**src/rtl/branch_target_predictor.sv**
```systemverilog
// Direct-mapped branch target buffer with per-entry saturating direction counters.
// Fetch lookup is combinational; execute trains the table; flush sweeps every entry.
module branch_target_predictor #(
    parameter int ADDR_WIDTH    = 16,
    parameter int ENTRIES       = 16,
    parameter int COUNTER_WIDTH = 2,
    parameter int STAT_WIDTH    = 16
) (
    input  logic                  clk,
    input  logic                  rst_n,
    input  logic [ADDR_WIDTH-1:0] lookup_pc,
    output logic                  predict_hit,
    output logic                  predict_taken,
    output logic [ADDR_WIDTH-1:0] predict_next_pc,
    input  logic                  update_en,
    input  logic [ADDR_WIDTH-1:0] update_pc,
    input  logic                  update_taken,
    input  logic [ADDR_WIDTH-1:0] update_target,
    input  logic                  update_mispredict,
    input  logic                  flush,
    output logic                  busy,
    output logic [STAT_WIDTH-1:0] update_count,
    output logic [STAT_WIDTH-1:0] mispredict_count
);
    localparam int INDEX_BITS = $clog2(ENTRIES);
    localparam int TAG_BITS   = ADDR_WIDTH - INDEX_BITS;

    localparam logic [COUNTER_WIDTH-1:0] CNT_MAX            = '1;
    localparam logic [COUNTER_WIDTH-1:0] CNT_WEAK_TAKEN     = COUNTER_WIDTH'(1 << (COUNTER_WIDTH - 1));
    localparam logic [COUNTER_WIDTH-1:0] CNT_WEAK_NOT_TAKEN = COUNTER_WIDTH'((1 << (COUNTER_WIDTH - 1)) - 1);
    localparam logic [7:0]               LAST_PTR           = 8'(ENTRIES - 1);

    typedef enum logic {
        IDLE,
        CLEAR
    } state_t;

    state_t                 state_reg;
    logic [7:0]             clr_ptr_reg;
    logic                   busy_reg;
    logic [STAT_WIDTH-1:0]  update_count_reg;
    logic [STAT_WIDTH-1:0]  mispredict_count_reg;

    logic [ENTRIES-1:0]       valid_vec;
    logic [COUNTER_WIDTH-1:0] counter_arr [ENTRIES];
    logic [TAG_BITS-1:0]      tag_mem     [ENTRIES];
    logic [ADDR_WIDTH-1:0]    target_mem  [ENTRIES];

    logic [INDEX_BITS-1:0]    lookup_idx;
    logic [TAG_BITS-1:0]      lookup_tag;
    logic                     lookup_match;

    logic [INDEX_BITS-1:0]    upd_idx;
    logic [TAG_BITS-1:0]      upd_tag;
    logic                     upd_match;
    logic [COUNTER_WIDTH-1:0] upd_counter;
    logic [COUNTER_WIDTH-1:0] counter_next;
    logic                     update_accept;
    logic                     entry_write;
    logic                     target_write;

    assign lookup_idx = lookup_pc[INDEX_BITS-1:0];
    assign lookup_tag = lookup_pc[ADDR_WIDTH-1:INDEX_BITS];
    assign upd_idx    = update_pc[INDEX_BITS-1:0];
    assign upd_tag    = update_pc[ADDR_WIDTH-1:INDEX_BITS];

    // Fetch-side prediction; suppressed while the table is being swept.
    always_comb begin
        lookup_match    = valid_vec[lookup_idx] && (tag_mem[lookup_idx] == lookup_tag);
        predict_hit     = lookup_match && !busy_reg;
        predict_taken   = predict_hit && counter_arr[lookup_idx][COUNTER_WIDTH-1];
        predict_next_pc = predict_taken ? target_mem[lookup_idx]
                                        : lookup_pc + ADDR_WIDTH'(1);
    end

    assign update_accept = update_en && !busy_reg;
    assign upd_match     = valid_vec[upd_idx] && (tag_mem[upd_idx] == upd_tag);
    assign upd_counter   = counter_arr[upd_idx];
    // A not-taken miss leaves the table alone; anything else writes the entry.
    assign entry_write   = update_accept && (upd_match || update_taken);
    assign target_write  = update_accept && update_taken;

    always_comb begin
        counter_next = CNT_WEAK_TAKEN;
        if (upd_match) begin
            if (update_taken) begin
                counter_next = (upd_counter == CNT_MAX) ? upd_counter : upd_counter + 1'b1;
            end else begin
                counter_next = (upd_counter == '0) ? upd_counter : upd_counter - 1'b1;
            end
        end
    end

    // Tag and target need no reset: they are only trusted behind a valid bit.
    always_ff @(posedge clk) begin
        if (target_write) begin
            tag_mem[upd_idx]    <= upd_tag;
            target_mem[upd_idx] <= update_target;
        end
    end

    genvar gi;
    generate
        for (gi = 0; gi < ENTRIES; gi++) begin : g_entry
            logic                     valid_reg;
            logic [COUNTER_WIDTH-1:0] counter_reg;
            logic                     clear_sel;
            logic                     write_sel;

            assign clear_sel = (state_reg == CLEAR) && (clr_ptr_reg == 8'(gi));
            assign write_sel = entry_write && (upd_idx == INDEX_BITS'(gi));

            always_ff @(posedge clk or negedge rst_n) begin
                if (!rst_n) begin
                    valid_reg   <= 1'b0;
                    counter_reg <= CNT_WEAK_NOT_TAKEN;
                end else if (clear_sel) begin
                    valid_reg   <= 1'b0;
                    counter_reg <= CNT_WEAK_NOT_TAKEN;
                end else if (write_sel) begin
                    valid_reg   <= 1'b1;
                    counter_reg <= counter_next;
                end
            end

            assign valid_vec[gi]   = valid_reg;
            assign counter_arr[gi] = counter_reg;
        end
    endgenerate

    // Flush sequencer: one entry cleared per cycle; a new flush restarts the sweep.
    always_ff @(posedge clk or negedge rst_n) begin
        if (!rst_n) begin
            state_reg   <= IDLE;
            clr_ptr_reg <= 8'd0;
            busy_reg    <= 1'b0;
        end else begin
            case (state_reg)
                IDLE: begin
                    if (flush) begin
                        state_reg   <= CLEAR;
                        clr_ptr_reg <= 8'd0;
                        busy_reg    <= 1'b1;
                    end
                end
                CLEAR: begin
                    if (flush) begin
                        clr_ptr_reg <= 8'd0;
                    end else if (clr_ptr_reg == LAST_PTR) begin
                        state_reg   <= IDLE;
                        clr_ptr_reg <= 8'd0;
                        busy_reg    <= 1'b0;
                    end else begin
                        clr_ptr_reg <= clr_ptr_reg + 8'd1;
                    end
                end
                default: begin
                    state_reg   <= IDLE;
                    clr_ptr_reg <= 8'd0;
                    busy_reg    <= 1'b0;
                end
            endcase
        end
    end

    always_ff @(posedge clk or negedge rst_n) begin
        if (!rst_n) begin
            update_count_reg     <= '0;
            mispredict_count_reg <= '0;
        end else if (update_accept) begin
            if (update_count_reg != '1) begin
                update_count_reg <= update_count_reg + 1'b1;
            end
            if (update_mispredict && (mispredict_count_reg != '1)) begin
                mispredict_count_reg <= mispredict_count_reg + 1'b1;
            end
        end
    end

    assign busy             = busy_reg;
    assign update_count     = update_count_reg;
    assign mispredict_count = mispredict_count_reg;

endmodule

```
**config.mk**
```make
export PLATFORM = ihp-sg13g2
export DESIGN_NAME = branch_target_predictor
export DESIGN_NICKNAME = d
export VERILOG_FILES = /design/src/rtl/branch_target_predictor.sv
export SDC_FILE = /design/constraint.sdc
export NUM_CORES = 1
export LEC_CHECK = 0
export CAP_MARGIN = 40
export CORE_MARGIN = 20
export CORE_UTILIZATION = 55
export CTS_BUF_LIST = sg13g2_buf_16
export DETAILED_ROUTE_END_ITERATION = 7
export DONT_BUFFER_PORTS = 1
export HOLD_SLACK_MARGIN = 0.06
export PLACE_DENSITY = 0.73
export SYNTH_ARGS = -nofsm -noshare
export SYNTH_HDL_FRONTEND = slang
export SYNTH_SLANG_ARGS = --single-unit
export TNS_END_PERCENT = 30
```
**constraint.sdc**
```tcl
create_clock -name clk -period 2.2 [get_ports clk]
set_input_delay 0.33 -clock clk [delete_from_list [all_inputs] [get_ports clk]]
set_output_delay 0.33 -clock clk [all_outputs]
set_load 0.02 [all_outputs]
```
# Word-level counts from Yosys, hierarchy flattened
# Memory sizes are Yosys's and may differ from the RTL's.
# Cells that the tools add are included.
[word_totals] elab_cells=247 reg_bits=90 ram_bits=448 in_bits=54 mem_count=2
[memory_table] memory="target_mem" depth=16 word_bits=16 rd=1 rd_clocked_by_memory_dff=0 write_ports=1 line="47" rtl="logic [ADDR_WIDTH-1:0] target_mem [ENTRIES];"
[memory_table] memory="tag_mem" depth=16 word_bits=12 rd=2 rd_clocked_by_memory_dff=0 write_ports=1 line="46" rtl="logic [TAG_BITS-1:0] tag_mem [ENTRIES];"
[op_classes] n_lt_le_gt_ge=4 add_sub_neg=6 reduce_logical=64 n_eq_ne=38 bitwise_logic=3 mux=93
[ops] op="$mux W2" count=40
[ops] op="$eq A8 B4 Y1 const B" count=8
[ops] op="$add A16 B1 Y16 const B" count=3
[ops] op="$mux W1" count=42
[ops] op="$logic_and A1 B1 Y1" count=40
[ops] op="$eq A4 B4 Y1 const B" count=8
[ops] op="$eq A8 B3 Y1 const B" count=4
[ops] op="$ne A16 B16 Y1 const B" count=2
[ops] op="$reduce_bool A2 Y1" count=16
[ops] op="$eq A12 B12 Y1" count=2
[ops] op="$mux W8" count=3
[ops] op="$bmux W2 S4" count=2
[ops] op="$eq A4 B3 Y1 const B" count=4
[ops] op="$eq A8 B2 Y1 const B" count=2
[ops] op="$mux W16" count=1
[ops] op="$pmux W8 S2" count=1
[ops] op="$ge A5 B5 Y1 const B" count=2
[ops] op="$lt A4 B5 Y1 const B" count=2
[ops] op="$not A4 Y5" count=2
[ops] op="$add A8 B1 Y8 const B" count=1
[ops] op="$bmux W1 S4" count=2
[ops] op="$eq A4 B2 Y1 const B" count=2
[ops] op="$eq A8 B1 Y1 const B" count=1
[ops] op="$logic_not A8 Y1" count=1
[ops] op="other kinds (14)" count=17

# Depth between registers and ports, before layout
# Gate-level depths: netlist of the first run.
[logic_depth] depth_word=10 ltp_mapped=14

# Least setup slack after synthesis of the first run
# No wires, ideal clock.
[synth_timing] path_type="input -> output" startpoint="input port lookup_pc[2]" endpoint="output port predict_taken" t_arrival_ps=1829 path_buffers=2 required_time_ps=1870 cell_stages=9 setup_slack_ps=41 cell_sequence="buf_4 > buf_4 > mux4_1 > mux4_1 > xor2_1 > nor3_1 > nand3b_1 > nor4_1 > and2_1"
[synth_between] elab_chain_cells=5 elab_cells_between_ends=11 cone_classes="eq/ne (1); mux (5); bitwise (1); reduce/logical (3); memory (1)"
[synth_lines] item="start, declared" line="11" rtl="input logic [ADDR_WIDTH-1:0] lookup_pc,"
[synth_lines] item="$mem_v2 Z16 W12 or $bmux W1 S4 (tied branches)"
[synth_lines] item="$eq A12 B12 Y1 or $mux W1 (tied branches)" line="69" rtl="lookup_match = valid_vec[lookup_idx] && (tag_mem[lookup_idx] == lookup_tag);"
[synth_lines] item="$logic_and A1 B1 Y1 (*)" line="69"
[synth_lines] item="$logic_and A1 B1 Y1 (*)" line="70" rtl="predict_hit = lookup_match && !busy_reg;"
[synth_lines] item="named net predict_hit" line="12" rtl="output logic predict_hit,"
[synth_lines] item="$logic_and A1 B1 Y1 (*)" line="71" rtl="predict_taken = predict_hit && counter_arr[lookup_idx][COUNTER_WIDTH-1];"
[synth_lines] item="end, declared" line="13" rtl="output logic predict_taken,"
# The timed path passes the listed nets; every way through them passes the cells marked *. The select of a mux whose other input is x is not followed.

==> impl_metrics.py, run 1 <==
metrics = {
    "sta": {
        "setup_tns_ps": -1680,
        "fin_ws_ps": -109,
        "max_freq_mhz": 433,
        "period_share_pct": 105,
        "drv_fanout": 17,
        "setup_violations": 16,
        "period_needed_ps": 2310,
        "finalHoldViolCount": 0,
        "tightest_slew_ps": 441,
        "drv_slew": 0,
        "slew_headroom_pct": 82.4,
        "rsz0062_at_grt": "true",
        "clock_skew_ps": 33.7,
    },
    "route": {
        "maxUsedRoutingLayer": "Metal5",
        "metal2_length_um": 51200,
        "routedWlPerCell_um": 39.9,
        "avgViaCountPerCell": 6.81,
        "vias": 17400,
        "drt_iter0_markers": 820,
        "dr_wl_metal3_um": 48200,
        "drc": 0,
        "postRouteAntennaNets": 0,
        "wl_um": 102000,
        "dr.pass1.iters": 4,
        "dr_wl_metal4_um": 2060,
    },
    "yosys": {
        "synth_top_area_share_pct": 51.2,
        "synth_warnings": 1,
        "yosysUniqueCellTypes": 40,
        "ys_seq_area_share_pct": 51.2,
        "ys_top_cells_by_area": "dfrbpq_1 51%, mux2_1 17%, mux4_1 15%",
        "yosys.area.top_type": "dfrbpq_1",
        "synth.most_common_cell": "dfrbpq_1",
        "synth_area_per_cell_um2": 25.2,
        "synthTopCellsByCount": "538 x dfrbpq_1, 492 x mux2_1, 202 x mux4_1",
        "synth_area_mm2": 0.0515,
        "ys_seq_elements": 538,
        "synth_ff_type": "dfrbpq_1",
        "synth_cells": 2046,
    },
    "final_layout": {
        "drive_gt1_share_pct": 8.40,
        "antenna_cells": 0,
        "final_area_mm2": 0.0586,
        "largest_reg_flops": 256,
        "area_growth_pct": 13.8,
        "final_util_pct": 63.4,
        "nNetsFinal": 2590,
        "instances_no_fill": 2547,
    },
    "clock_tree": {
        "cts_max_path_buffers": 3,
        "tritoncts": "built",
        "cts_sinks": 538,
        "clk_latency_ps": 350,
        "clkTransAtPathRegs_ps": 20,
        "cts_buffers": 85,
        "htree_num_levels": 4,
        "cts_root_buf": "buf_16",
    },
    "global_route": {
        "overflow": 0,
        "grt_pass1_wl_um": 149000,
        "grt_max_degree": 117,
        "track_usage_pct": 10.7,
        "antenna_found_initial": 0,
        "grt_pass1_vias": 18600,
    },
    "worst_hold_path": {
        "hold_class": "in2async",
    },
    "run_status": {
        "outcome": "complete, but fails checks",
        "violations": "fanout limit, setup timing",
    },
    "floorplan": {
        "initial_utilization_pct": 55.7,
        "die_h_um": 346,
        "die-area_mm2": 0.120,
        "die_x_um": 346,
        "nWellTaps": 0,
        "floorplan.rows": 80,
        "pin_count": 105,
        "coreArea_mm2": 0.0925,
    },
    "power_and_ir_drop": {
        "p_clk_share_pct": 33.6,
        "ir_drop_uv": 9990,
        "netSwitchingPower_w": 0.00492,
        "sw_frac_of_total_pct": 17.2,
        "p_leak_nw": 2570,
        "seqPwrFrac_pct": 56.8,
        "combPwrFrac_pct": 9.6,
        "p_per_area_mw_per_mm2": 487,
        "internal_power_w": 0.0236,
    },
    "worst_setup_path": {
        "critPathTopFamily": "multiplexers",
        "worstSetupPathType": "reg2out",
        "cp_max_fo": 8,
        "cp.required_ps": 1870,
        "crit_chain": "mux4_1 > mux2_1 > mux2_1 > xnor2_1 > nand2_2 > nor4_2 > nand3_1 > buf_8 > buf_16 > mux2_2",
        "crit_path_frequent_cell": "mux2_1",
        "cp_num_buf_inv": 2,
        "r2r_slack_ps": 270,
        "cp-start-kind": "register",
        "crit_slowest_cell": "dfrbpq_1",
        "max_stage_delay_ps": 210,
        "crit_path_end_kind": "output pin",
        "worstPathArrival_ps": 1980,
    },
    "placement": {
        "dp_hpwl_um": 69700,
        "gp_congestion": 0.533,
        "placed_cell_area_mm2": 0.0535,
        "place_inst": 2411,
        "io_buffers": 0,
    },
    "run": {
        "cap_violations": 0,
    },
}
-- power groups by stage --
| stage | logic (W) | clock network [W] | registers [W] |
|---|---|---|---|
| 3_3_place_gp | 0.00256 | 0 | 0.0162 |
| 5_1_grt | 0.00297 | 0.00996 | 0.0163 |
| 6_report | 0.00274 | 0.00957 | 0.0162 |
| 3_5_place_dp | 0.00261 | 0 | 0.0163 |
| 2_1_floorplan | 0.00249 | 0 | 0.0160 |
| 4_1_cts | 0.00265 | 0.00959 | 0.0162 |
-- metal layers --
metal,vias up,GRT usage [%]
Metal5,-,0
Metal4,4,0.358
Metal3,302,18.6
Metal2,8366,24.6
Metal1,8682,-
-- cells in the final DEF (no fill, tap or decap), drive strengths merged --
cell / Yosys / layout
xor2: 24 / 24
xnor2: 49 / 49
nand3b: 1 / 1
a21oi: 18 / 18
tiehi: 1 / 448
nand2b: 22 / 22
nor3: 19 / 19
inv: 26 / 26
nor4: 9 / 9
dfrbpq: 538 / 538
nand3: 48 / 48
nor2: 147 / 147
o21ai: 15 / 15
buf: 249 / 269
a22oi: 14 / 14
nand2: 53 / 53
or2: 3 / 3
or3: 2 / 2
a21o: 5 / 5
mux4: 202 / 202
a221oi: 36 / 36
mux2: 492 / 492
dlygate4sd3: 0 / 34
nand4: 35 / 35
and4: 10 / 10
nor2b: 13 / 13
and3: 3 / 3
and2: 11 / 11
or4: 1 / 1
-- worst register-to-register path, stage delays in order, from the launching register on --
cell and delay, ps:
dfrbpq_1 250, nor2b_1 370, nand3_1 280, nor2_1 280, buf_1 160, buf_1 240, mux2_1 210
-- path summary, 6_finish.rpt --
kind | end | cells past startpoint | from
min in group clk | busy | 2 | flush
worst max register to register | target_mem[14][13] | 6 | busy
worst min-delay path | mispredict_count[6] | 0 | rst_n
worst min register to register | target_mem[6][5] | 1 | target_mem[6][5]
max in group asynchronous | g_entry[10].valid_reg | 0 | rst_n
worst max-delay path | predict_next_pc[0] | 10 | tag_mem[13][4]
-- stage by stage --
step                      hold WS, ps  power [W]  setup slack [ps]
final                             111     0.0285              -109
after global routing             60.1     0.0293              -390
after CTS                        60.4     0.0285              -235
after detailed placement          309     0.0189              -271
after global placement            306     0.0188              -377
after floorplan                   291     0.0185              41.1
-- logic make-up after synthesis --
group           count (synthesis)  synth area share [%]
mux                           694                  32.3
flops                         538                  51.2
other cells                     1                0.0141
buf+inv                       275                  5.96
compound gates                 88                  2.04
xor+xnor                       73                  2.06
simple gates                  377                  6.44
-- layout make-up --
type                    count  area, um2
clock buffers              98       4450
fillers                  4054      33900
inverters                  26        156
multi-input cells        1232      22100
flip-flops and latches    538      26400
tie cells                 448       3250
repair buffers            205       2290
-- timing repair --
item                                    in CTS  in global routing
gates resized for setup                     21                  5
hold endpoints to repair                    18                234
pin swaps                                    5                  7
hold buffers                                 5                 29
setup buffers                                2                  1
endpoints found under the setup margin      18                 18
No activity file was read; power rests on OpenSTA's default activity.
==> inputs of run 2 (changes only) <==
Settings changed: CELL_PAD_IN_SITES_DETAIL_PLACEMENT set to 0, CELL_PAD_IN_SITES_GLOBAL_PLACEMENT set to 2, CORE_UTILIZATION 55 to 48, PLACE_DENSITY 0.73 to unset, PLACE_DENSITY_LB_ADDON set to 0.1.
==> impl_metrics.py, run 2 (same netlist as run 1, synthesis figures left out) <==
metrics = {
    "run_status": {
        "outcome": "complete, but fails checks",
        "violations": "fanout limit, setup timing",
    },
    "power_and_ir_drop": {
        "power_w": 0.0285,
        "internal_power_w": 0.0236,
        "seqPwrFrac_pct": 56.8,
        "p_clk_share_pct": 33.7,
        "ir_drop_uv": 6800,
        "netSwitchingPower_w": 0.00488,
        "sw_frac_of_total_pct": 17.1,
        "combPwrFrac_pct": 9.5,
        "p_leak_nw": 3340,
        "p_per_area_mw_per_mm2": 488,
    },
    "worst_setup_path": {
        "max_stage_delay_ps": 210,
        "cp_num_buf_inv": 3,
        "cp_max_fo": 7,
        "crit_slowest_cell": "mux4_1",
        "critPathTopFamily": "multiplexers",
        "worstPathArrival_ps": 1960,
        "cp.required_ps": 1870,
        "worstSetupPathType": "reg2out",
        "cp-start-kind": "register",
        "crit_path_end_kind": "output pin",
        "crit_chain": "mux4_1 > mux2_1 > mux2_1 > xnor2_1 > nand2_2 > nor4_2 > nand3_1 > buf_4 > buf_16 > buf_16 > mux2_2",
    },
    "route": {
        "dr_wl_metal4_um": 1750,
        "metal2_length_um": 53200,
        "postRouteAntennaNets": 0,
        "dr.pass1.iters": 4,
        "avgViaCountPerCell": 6.70,
        "dr_wl_metal3_um": 52700,
        "wl_um": 108000,
        "drc": 0,
        "drt_iter0_markers": 770,
        "routedWlPerCell_um": 42.4,
        "vias": 17000,
    },
    "sta": {
        "fin_ws_ps": -89.4,
        "max_freq_mhz": 437,
        "drv_fanout": 1,
        "slew_headroom_pct": 75.9,
        "period_needed_ps": 2290,
        "finalHoldViolCount": 0,
        "setup_tns_ps": -1150,
        "tightest_slew_ps": 605,
        "period_share_pct": 104,
        "setup_violations": 18,
        "rsz0062_at_grt": "true",
        "drv_slew": 0,
        "clock_skew_ps": 11.1,
    },
    "floorplan": {
        "initial_utilization_pct": 49.0,
        "nWellTaps": 0,
        "die_h_um": 367,
        "die_x_um": 367,
        "coreArea_mm2": 0.105,
        "floorplan.rows": 85,
        "pin_count": 105,
        "die-area_mm2": 0.135,
    },
    "clock_tree": {
        "cts_max_path_buffers": 3,
        "cts_root_buf": "buf_16",
        "clk_latency_ps": 340,
        "clkTransAtPathRegs_ps": 30,
        "cts_buffers": 85,
        "tritoncts": "built",
        "htree_num_levels": 4,
        "cts_sinks": 538,
    },
    "final_layout": {
        "nNetsFinal": 2583,
        "layout_commonest_cell": "dfrbpq_1",
        "largest_reg_flops": 256,
        "antenna_cells": 0,
        "area_growth_pct": 13.6,
        "final_cell_mix": "538 x dfrbpq_1, 476 x mux2_1, 448 x tiehi",
        "drive_gt1_share_pct": 8.86,
    },
    "global_route": {
        "grt_use_metal2_pct": 23.2,
        "antenna_found_initial": 0,
        "metal3_usage_pct": 18.2,
        "grt_pass1_wl_um": 157000,
        "track_usage_pct": 10.3,
        "grt_pass1_vias": 18600,
        "overflow": 0,
        "top_usage_layer": "Metal2",
        "grt_max_degree": 117,
        "metal4_usage_pct": 0.143,
    },
    "placement": {
        "detailedPlace.worstSlack_ps": -521,
        "dp_hpwl_um": 73400,
        "io_buffers": 0,
        "gp_congestion": 0.509,
    },
    "worst_hold_path": {
        "hold_class": "in2async",
    },
    "run": {
        "cap_violations": 0,
    },
}
run 2: worst reg2reg max path: cells and delay by family (launching register included):
kind,cells,stage delay [ps]
buffers and inverters,1,350
flip-flops,1,260
AND/OR/NAND/NOR,3,1110
multiplexers,1,190
run 2: worst paths after layout:
| check | from | end | slack (ps) | cells after the start |
|---|---|---|---|---|
| setup / recovery | tag_mem[15][4] | predict_next_pc[9] | -90 | 11 |
| hold / removal | rst_n | mispredict_count[3] | 110 | 0 |
| setup reg to reg | busy | tag_mem[3][4] | 180 | 5 |
| hold reg to reg | target_mem[4][6] | target_mem[4][6] | 310 | 1 |
| max in group asynchronous | rst_n | mispredict_count[4] | 1710 | 1 |
| min in group clk | update_pc[10] | tag_mem[1][6] | 120 | 1 |
run 2: through the flow:
step / cells / hold WS (ps) / area [um2] / utilization (%)
6_report: 2540 / 108 / 58500 / 55.7
4_1_cts: 2530 / 60.4 / 58300 / 55.5
2_1_floorplan: 2493 / 291 / 54700 / -
5_1_grt: 2540 / 60.2 / 58500 / 55.7
3_5_place_dp: 2418 / 309 / 53500 / 51.0
3_3_place_gp: 2418 / 308 / 53500 / 51.0
run 2: cell type report:
type,count,area (um2)
clock buffer,98,4450
sequential,538,26400
multi-input combinational,1232,22100
inverter,26,163
timing repair buffer,198,2130
tie,448,3250
fill,5176,46600
run 2: power groups by stage:
| stage | clock, W | sequential, W | combinational (W) |
|---|---|---|---|
| CTS | 0.00967 | 0.0162 | 0.00271 |
| global placement | 0 | 0.0163 | 0.00263 |
| detailed placement | 0 | 0.0163 | 0.00265 |
| floorplan | 0 | 0.0160 | 0.00249 |
| global route | 0.0100 | 0.0163 | 0.00296 |
| finish | 0.00960 | 0.0162 | 0.00270 |
run 2: what timing repair did:
item | in CTS | in global routing
hold endpoints to repair | 62 | 3
hold buffers | 13 | 4
pin swaps | 5 | 2
setup endpoints to repair | 18 | 18
gates resized for setup | 24 | 2
setup buffers | 1 | 1
run 2: per-layer routing:
layer	vias up	part of all wire (%)
Metal2	8124	49
Metal1	8658	-
Metal4	2	1.6
Metal3	228	49
Metal5	-	0.0028
